$ cat config.mk
export PLATFORM = ihp-sg13g2
export DESIGN_NAME = dsp_mac_seq
export DESIGN_NICKNAME = d
export VERILOG_FILES = /design/src/rtl/dsp_mac_pkg.sv /design/src/rtl/opm_dly_line.sv /design/src/rtl/dsp_mac_seq.sv
export SDC_FILE = /design/constraint.sdc
export NUM_CORES = 1
export LEC_CHECK = 0
export BUFFER_PORTS_ARGS = -buffer_cell sg13g2_buf_2
export CORE_MARGIN = 24
export CORE_UTILIZATION = 50
export CTS_CLUSTER_SIZE = 6
export DETAILED_ROUTE_END_ITERATION = 7
export GPL_TIMING_DRIVEN = 0
export PLACE_DENSITY = 0.74
export SLEW_MARGIN = 25
export SYNTH_ARGS = -nofsm -noshare
export SYNTH_HDL_FRONTEND = slang
export SYNTH_SLANG_ARGS = --single-unit
$ cat constraint.sdc
create_clock -name clk -period 1.45 [get_ports clk]
set_input_delay 0.145 -clock clk [delete_from_list [all_inputs] [get_ports clk]]
set_output_delay 0.145 -clock clk [all_outputs]
set_load 0.03 [all_outputs]
$ cat src/rtl/dsp_mac_pkg.sv
// ---------------------------------------------------------------------------
// dsp_mac_pkg
//
// Shared types and constants for the DSP-slice MAC sequencer.
//
// Contents:
//   state_t      - sequencer FSM state encoding
//   OPM_FIRST    - X=M, Z=0    : first product of a job, discards old P
//   OPM_ACC      - X=M, Z=P    : accumulate a product onto P
//   OPM_HOLD     - X=0, Z=P    : bubble, P keeps its value
//   OPM_CLR      - X=0, Z=0    : P is cleared to zero
//   OPM_SUB_BIT  - post-adder subtract flag, bit 7 of OPMODE
// ---------------------------------------------------------------------------
package dsp_mac_pkg;

  typedef enum logic [2:0] {
    ST_IDLE,
    ST_CLR,
    ST_RUN,
    ST_DRAIN,
    ST_DONE
  } state_t;

  localparam logic [7:0] OPM_FIRST   = 8'h01;
  localparam logic [7:0] OPM_ACC     = 8'h09;
  localparam logic [7:0] OPM_HOLD    = 8'h08;
  localparam logic [7:0] OPM_CLR     = 8'h00;
  localparam logic [7:0] OPM_SUB_BIT = 8'h80;

endpackage

$ cat src/rtl/opm_dly_line.sv
// ---------------------------------------------------------------------------
// opm_dly_line
//
// Clock-enabled shift register of 8-bit OPMODE tags. It moves in lock-step
// with the slice pipeline, so a tag pushed with an operand beat comes out at
// the post-adder stage together with that beat's product.
//
// Parameters:
//   DEPTH    - number of stages (1..4 in practice)
//   RST_VAL  - value loaded into every stage by reset
//
// Ports:
//   clk   in   clock
//   rst   in   asynchronous, active-high reset
//   ce    in   shift enable; the line holds when low
//   din   in   tag entering stage 0
//   dout  out  tag leaving the last stage
// ---------------------------------------------------------------------------
module opm_dly_line #(
  parameter int         DEPTH   = 2,
  parameter logic [7:0] RST_VAL = 8'h08
) (
  input  logic       clk,
  input  logic       rst,
  input  logic       ce,
  input  logic [7:0] din,
  output logic [7:0] dout
);

  logic [7:0] stage [DEPTH];

  // Every stage resets to the hold tag so that P is left untouched while
  // the line refills after a reset.
  always_ff @(posedge clk or posedge rst) begin
    if (rst) begin
      for (int i = 0; i < DEPTH; i++) begin
        stage[i] <= RST_VAL;
      end
    end else if (ce) begin
      stage[0] <= din;
      for (int i = 1; i < DEPTH; i++) begin
        stage[i] <= stage[i-1];
      end
    end
  end

  assign dout = stage[DEPTH-1];

endmodule

$ cat src/rtl/dsp_mac_seq.sv
// ---------------------------------------------------------------------------
// dsp_mac_seq
//
// Sequencer for a DSP-slice multiply-accumulate. It accepts a job of `len`
// operand beats, drives the common slice clock enable and produces the
// OPMODE sequence (first / accumulate / hold / clear) aligned to the
// post-adder stage, then pulses `done` once P holds the final sum.
// A job of zero beats clears P instead.
//
// Parameters:
//   LEN_W    - width of the beat-count field
//   OPM_DLY  - ce-qualified cycles from an operand beat to the post-adder
//              (legal range 1..4)
//
// Build option:
//   DSP_MAC_SEQ_SUB_EN - adds input `sub`; when set with start, every beat
//                        of that job uses post-adder subtract (OPMODE[7]).
//
// Ports:
//   clk       in   clock
//   rst       in   asynchronous, active-high reset
//   start     in   one-cycle job request (honoured only in IDLE)
//   len       in   number of operand beats, sampled with start
//   sub       in   subtract mode, sampled with start (option only)
//   in_valid  in   an operand pair is present at the slice inputs
//   in_ready  out  an operand beat is accepted this cycle
//   ce        out  clock enable for all slice pipeline registers
//   opmode    out  slice OPMODE, aligned to the post-adder stage
//   busy      out  sequencer is not in IDLE
//   done      out  one-cycle pulse, P holds the final result
// ---------------------------------------------------------------------------
module dsp_mac_seq
  import dsp_mac_pkg::*;
#(
  parameter int LEN_W   = 8,
  parameter int OPM_DLY = 2
) (
  input  logic             clk,
  input  logic             rst,
  input  logic             start,
  input  logic [LEN_W-1:0] len,
  input  logic             in_valid,
`ifdef DSP_MAC_SEQ_SUB_EN
  input  logic             sub,
`endif
  output logic             in_ready,
  output logic             ce,
  output logic [7:0]       opmode,
  output logic             busy,
  output logic             done
);

  // DRAIN runs for OPM_DLY+1 cycles: the drain counter walks 0..OPM_DLY.
  localparam int         DCNT_W     = 3;
  localparam logic [DCNT_W-1:0] DRAIN_LAST = DCNT_W'(OPM_DLY);

  state_t              state, state_nxt;
  logic [LEN_W-1:0]    remaining, remaining_nxt;
  logic                first_beat, first_nxt;
  logic [DCNT_W-1:0]   drain_cnt, drain_nxt;
  logic                sub_r, sub_nxt;
  logic                sub_in;
  logic [7:0]          sub_mask;
  logic [7:0]          tag;

`ifdef DSP_MAC_SEQ_SUB_EN
  assign sub_in = sub;
`else
  assign sub_in = 1'b0;
`endif

  // Subtract only applies to operand beats; bubbles and the clear beat
  // never carry it.
  assign sub_mask = {sub_r, 7'b0};

  // State and job-context registers.
  always_ff @(posedge clk or posedge rst) begin
    if (rst) begin
      state      <= ST_IDLE;
      remaining  <= '0;
      first_beat <= 1'b0;
      drain_cnt  <= '0;
      sub_r      <= 1'b0;
    end else begin
      state      <= state_nxt;
      remaining  <= remaining_nxt;
      first_beat <= first_nxt;
      drain_cnt  <= drain_nxt;
      sub_r      <= sub_nxt;
    end
  end

  // Next-state and output decode. ce is high for every cycle that pushes a
  // tag; an idle in_valid in RUN stalls the whole slice pipeline together
  // with the tag line, so P and the in-flight tags stay aligned.
  always_comb begin
    state_nxt     = state;
    remaining_nxt = remaining;
    first_nxt     = first_beat;
    drain_nxt     = '0;
    sub_nxt       = sub_r;
    in_ready      = 1'b0;
    ce            = 1'b0;
    busy          = 1'b1;
    done          = 1'b0;
    tag           = OPM_HOLD;

    unique case (state)
      ST_IDLE: begin
        busy = 1'b0;
        if (start) begin
          sub_nxt = sub_in;
          if (len != '0) begin
            state_nxt     = ST_RUN;
            remaining_nxt = len;
            first_nxt     = 1'b1;
          end else begin
            state_nxt = ST_CLR;
          end
        end
      end

      ST_CLR: begin
        ce        = 1'b1;
        tag       = OPM_CLR;
        state_nxt = ST_DRAIN;
      end

      ST_RUN: begin
        in_ready = 1'b1;
        ce       = in_valid;
        tag      = (first_beat ? OPM_FIRST : OPM_ACC) | sub_mask;
        if (in_valid) begin
          // Counting down to one (rather than to zero) means the full
          // 2^LEN_W-1 range works without a wider counter.
          remaining_nxt = remaining - 1'b1;
          first_nxt     = 1'b0;
          if (remaining == LEN_W'(1)) begin
            state_nxt = ST_DRAIN;
          end
        end
      end

      ST_DRAIN: begin
        ce  = 1'b1;
        tag = OPM_HOLD;
        if (drain_cnt == DRAIN_LAST) begin
          state_nxt = ST_DONE;
        end else begin
          drain_nxt = drain_cnt + 1'b1;
        end
      end

      ST_DONE: begin
        done      = 1'b1;
        state_nxt = ST_IDLE;
      end

      default: begin
        state_nxt = ST_IDLE;
      end
    endcase
  end

  opm_dly_line #(
    .DEPTH   (OPM_DLY),
    .RST_VAL (OPM_HOLD)
  ) u_dly (
    .clk  (clk),
    .rst  (rst),
    .ce   (ce),
    .din  (tag),
    .dout (opmode)
  );

endmodule

# After elaboration in Yosys (flattened, before gate mapping)
# Cells that the tools add are included.
# classes
n_addsub	2
n_eq_ne	11
mux	22
reduce_logical	6
# ops
op	n
$mux W8	3
$mux W3	6
$pmux W8 S2	1
$pmux W3 S4	1
$ne A2 B2 Y1 const B	5
$eq A3 B2 Y1 const B	3
$eq A8 B1 Y1 const B	1
$pmux W4 S2	1
$reduce_and A4 Y1	2
$reduce_bool A8 Y1	1
$sub A8 B1 Y8 const B	1
$mux W1	6
$mux W4	1
$pmux W1 S2	2
$add A3 B1 Y3 const B	1
$eq A3 B1 Y1 const B	1
$eq A3 B3 Y1 const B	1
$logic_not A3 Y1	1
$mux W2	1
$reduce_bool A2 Y1	1
$reduce_or A2 Y1	1
# word_totals
register_bits	31
input_bits	12
out_inout_bits	12

# Logic depth before layout (Yosys ltp)
# logic_depth
depth_word	4
mapped_depth	8

# By module
# A second synthesis with hierarchy kept.
# hier_totals
hier_cells	170
hier_area_um2	3037.2
# by_module_without_submodules
mod	n_inst	cells_each	area_per_inst_um2	seq_area_each_um2
dsp_mac_seq	1	124	1792.5	734.8
opm_dly_line	1	46	1244.7	783.8

# Least setup slack after synthesis
# OpenSTA, ideal clock, no wires.
# synth_timing
kind	register to register
startpoint	register state[1]
endpoint	register u_dly.stage, in the netlist u_dly.dout[0]
setup_ns	0.122
t_arrival_ns	0.909
t_required_ns	1.328
slack_ns	0.419
path_stages_with_launch	5
n_path_buf	1
synth_period_minus_slack_ns	1.031
path_cell_list	dfrbpq_1 > buf_4 > nand2_1 > a21oi_1 > mux2_1
# synth_via
elab_chain_cells	3
# synth_rtl
element	line_no	source
start, declared	dsp_mac_seq.sv:57	state_t state, state_nxt;
start signal, assigned	dsp_mac_seq.sv:85	state <= state_nxt;
$eq A3 B2 Y1 or $eq A3 B1 Y1 (tied branches)	dsp_mac_seq.sv:108	unique case (state)
$reduce_or A2 Y1 (no source line)	--	
$pmux W1 S2 (*)	dsp_mac_seq.sv:108	
named net ce	dsp_mac_seq.sv:47	output logic ce,
end signal, assigned by index	opm_dly_line.sv:42	stage[i] <= stage[i-1];
end, declared	opm_dly_line.sv:30	logic [7:0] stage [DEPTH];
# The timed path passes the listed nets; every way through them passes the cells marked *.
# A chain may end at the register's enable or synchronous reset.

# Worst setup path in the final report
# layout_timing
startpoint	register state[2]
endpoint	output port in_ready
# layout_via
elab_chain_cells	2
# layout_rtl
element	line_no	source
$eq A3 B2 Y1	dsp_mac_seq.sv:108	
$mux W1	dsp_mac_seq.sv:108	
end, declared	dsp_mac_seq.sv:46	output logic in_ready,
# No other way between the ends.

==> results.py <==
metrics = {
    "floorplan": {
        "coreArea_mm2": 0.003861,
        "start_util_pct": 53.05,
        "tap-cell-count": 0,
        "rows": 16,
        "ios": 24,
        "die_x_um": 112.0,
        "die-height_um": 112.0,
        "die_area_mm2": 0.01255,
    },
    "route": {
        "wl_per_cell_um": 23.37,
        "routed-wl-metal4_um": 217,
        "vias": 1080,
        "initialDrtViolationCount": 140,
        "postRouteAntennaNets": 0,
        "dr.pass1.iters": 4,
        "drc": 0,
        "wl_metal2_um": 1978,
        "via_per_inst": 6.243,
        "wl_um": 4043,
        "wl_metal3_um": 1847,
    },
    "synth": {
        "ys_ff_latch": 19,
        "yosys_warnings": 1,
        "synth_commonest_cells": "19 x dfrbpq_1, 17 x o21ai_1, 11 x inv_1, 11 x nand2_1, 11 x nor2_1",
        "synth.most_common_cell": "dfrbpq_1",
        "synth_area_mm2": 0.002048,
        "ys.flop_type": "dfrbpq_1",
        "synth_cells": 137,
        "yosysUniqueCellTypes": 29,
        "synth_area_leaders": "dfrbpq_1 45%, o21ai_1 7.5%, a21oi_1 4.0%",
        "synth_top_area_share_pct": 45.44,
        "yosysSeqAreaShare_pct": 45.44,
        "syn-mean-instance-area_um2": 14.95,
        "synth_top_area_cell": "dfrbpq_1",
    },
    "cells_and_area": {
        "finalNetCount": 186,
        "antenna_cells": 0,
        "area_delta_synth_final_pct": 15.50,
        "fill_cells": 208,
        "drive_gt1_share_pct": 20.81,
        "fin_area_mm2": 0.002366,
    },
    "global_routing": {
        "grt_pass1_vias": 1106,
        "grt_max_degree": 9,
        "grt_usage_pct": 4.873,
        "grt-ovfl-total": 0,
        "antenna_found_initial": 0,
        "grt_pass1_wl_um": 6674,
    },
    "placed_design": {
        "placed_area_mm2": 0.002297,
        "io_buffers": 17,
        "hpwl_um": 3281,
        "routabilityCongestion": 0.4996,
        "dp_slack_ns": 0.08071,
    },
    "sta": {
        "setup_viol": 0,
        "drv_slew": 0,
        "setup_ws_ns": 0.1161,
        "rsz0062_at_grt": "false",
        "holdWs_ns": 0.1210,
        "relSlewSlack_pct": 85.16,
        "finalSetupTns_ns": 0,
        "min_period_ns": 1.334,
        "fmax_mhz": 749.7,
        "tightestPinTransition_ns": 0.3721,
        "period_share_pct": 91.99,
        "drv_fanout": 0,
        "hold_viol_final": 0,
        "clock_skew_ns": 0.01064,
    },
    "pwr": {
        "seqPwrFrac_pct": 68.7,
        "ir_worst_vdd_uv": 3432,
        "clkPwrFrac_pct": 13.7,
        "p_int_mw": 1.023,
        "pwr_density_cell_mw_per_mm2": 570.6,
        "netSwitchingFraction_pct": 24.23,
        "combinationalPowerShare_pct": 17.6,
        "p_leak_nw": 104.3,
        "p_sw_mw": 0.3271,
    },
    "worst_hold_path": {
        "min_path_type": "in -> reg",
        "holdPathStages": 2,
    },
    "run_status": {
        "status": "completed",
    },
    "setup_path": {
        "critPathMaxFanout": 8,
        "start_kind": "flip-flop",
        "critPathRequiredTime_ns": 1.31,
        "ff2ff_path_depth": 8,
        "crit_type": "reg -> out",
        "end_kind": "primary output",
        "arrival_ns": 1.19,
    },
    "clocking": {
        "clock_sinks": 19,
        "numCtsBuffers": 5,
        "clockBufferDepth": 2,
        "clkLatencyLatePin_ns": 0.20,
        "path_clk_slew_ns": 0.05,
        "cts_tree": "built",
        "root_buffer": "buf_2",
        "h-tree-depth": 2,
    },
    "run": {
        "max-cap-violations": 0,
    },
}
[critical path, stage by stage (launching register included)]
cell      delay, ns
dfrbpq_1       0.18
buf_4          0.07
buf_1          0.13
nor2_2         0.10
nand2_2        0.09
inv_4          0.07
buf_4          0.11
buf_2          0.12
buf_4          0.13
[stage by stage]
stage / util [%] / std cells / power (mW)
finish: 61.28 / 173 / 1.350
floorplan: - / 142 / 1.090
CTS: 61.00 / 173 / 1.353
detailed placement: 59.49 / 167 / 1.173
global placement: 57.99 / 159 / 1.149
global route: 61.28 / 173 / 1.421
[path summary, 6_finish.rpt]
check                                       startpoint  slack (ns)                           to
max in group asynchronous                          rst        0.85       drain_cnt[2]$_DFF_PP0_
worst min-delay path                          in_valid        0.12       first_beat$_DFFE_PP0P_
worst min register to register  drain_cnt[0]$_DFF_PP0_        0.31       drain_cnt[0]$_DFF_PP0_
worst max register to register    state[1]$_DFFE_PP0P_        0.12     remaining[3]$_DFFE_PP0P_
worst max-delay path              state[2]$_DFFE_PP0P_        0.12                     in_ready
min in group asynchronous                          rst        0.30  u_dly.stage[11]$_DFFE_PP1P_
[area by class of cell]
class	instances	area, um2	area share [%]
buffer	13	119.8	5.061
clock buffer	5	45.36	1.917
clock inverter	1	5.443	0.2301
inverter	12	70.76	2.991
multi-input combinational	92	930.8	39.34
sequential	19	930.8	39.34
tie	6	43.55	1.840
timing repair buffer	25	219.5	9.279
[power by group through the flow]
| stage | sequential (mW) | combinational, mW | clock (mW) |
|---|---|---|---|
| finish | 0.927 | 0.238 | 0.186 |
| global route | 0.940 | 0.269 | 0.213 |
| CTS | 0.926 | 0.236 | 0.190 |
| detailed placement | 0.939 | 0.234 | 0 |
| global placement | 0.934 | 0.215 | 0 |
| floorplan | 0.916 | 0.174 | 0 |
[cells by family after synthesis]
family	share of synthesized area, %
simple gates	22.94
compound gates	20.54
buf+inv	9.124
flops	45.44
xor+xnor	0.7087
mux	0.8858
other cells	0.3543
[metal layers]
| metal | global-route usage, % | part of all wire, % | vias up |
|---|---|---|---|
| Metal1 | - | - | 549 |
| Metal5 | 0 | 0 | - |
| Metal2 | 12.44 | 49 | 491 |
| Metal3 | 7.509 | 46 | 40 |
| Metal4 | 0.1526 | 5.4 | 0 |
[layout by cell type, fill, tap and decap left out, types with 2 or more instances in the layout]
cell      synthesis  final
a21o_1            6      6
a21oi_1           9      9
a221oi_1          3      3
a22oi_1           6      6
and2_1            4      4
buf_1             8     15
buf_2             2     24
buf_4             3      4
dfrbpq_1         19     19
inv_1            11     12
nand2_1          11     10
nand2b_1          5      5
nand3_1           3      3
nand4_1           2      2
nor2_1           11     10
nor4_2            3      3
o21ai_1          17     17
or2_1             3      3
tielo             1      6
[flip-flops by register name, indices dropped and copies added, names as in the netlist]
register and cells:
drain_cnt 3, u_dly.dout 2, state 3, u_dly.stage 2
remaining 8, first_beat 1
[repair_timing]
action / in CTS / in global routing
setup buffers: 0 / 0
hold buffers: 0 / 0
resized for setup: 2 / 3
hold endpoints to repair: 0 / 0
gates cloned: 0 / 0
endpoints found under the setup margin: 1 / 2
(Power assumes the default switching activity.)
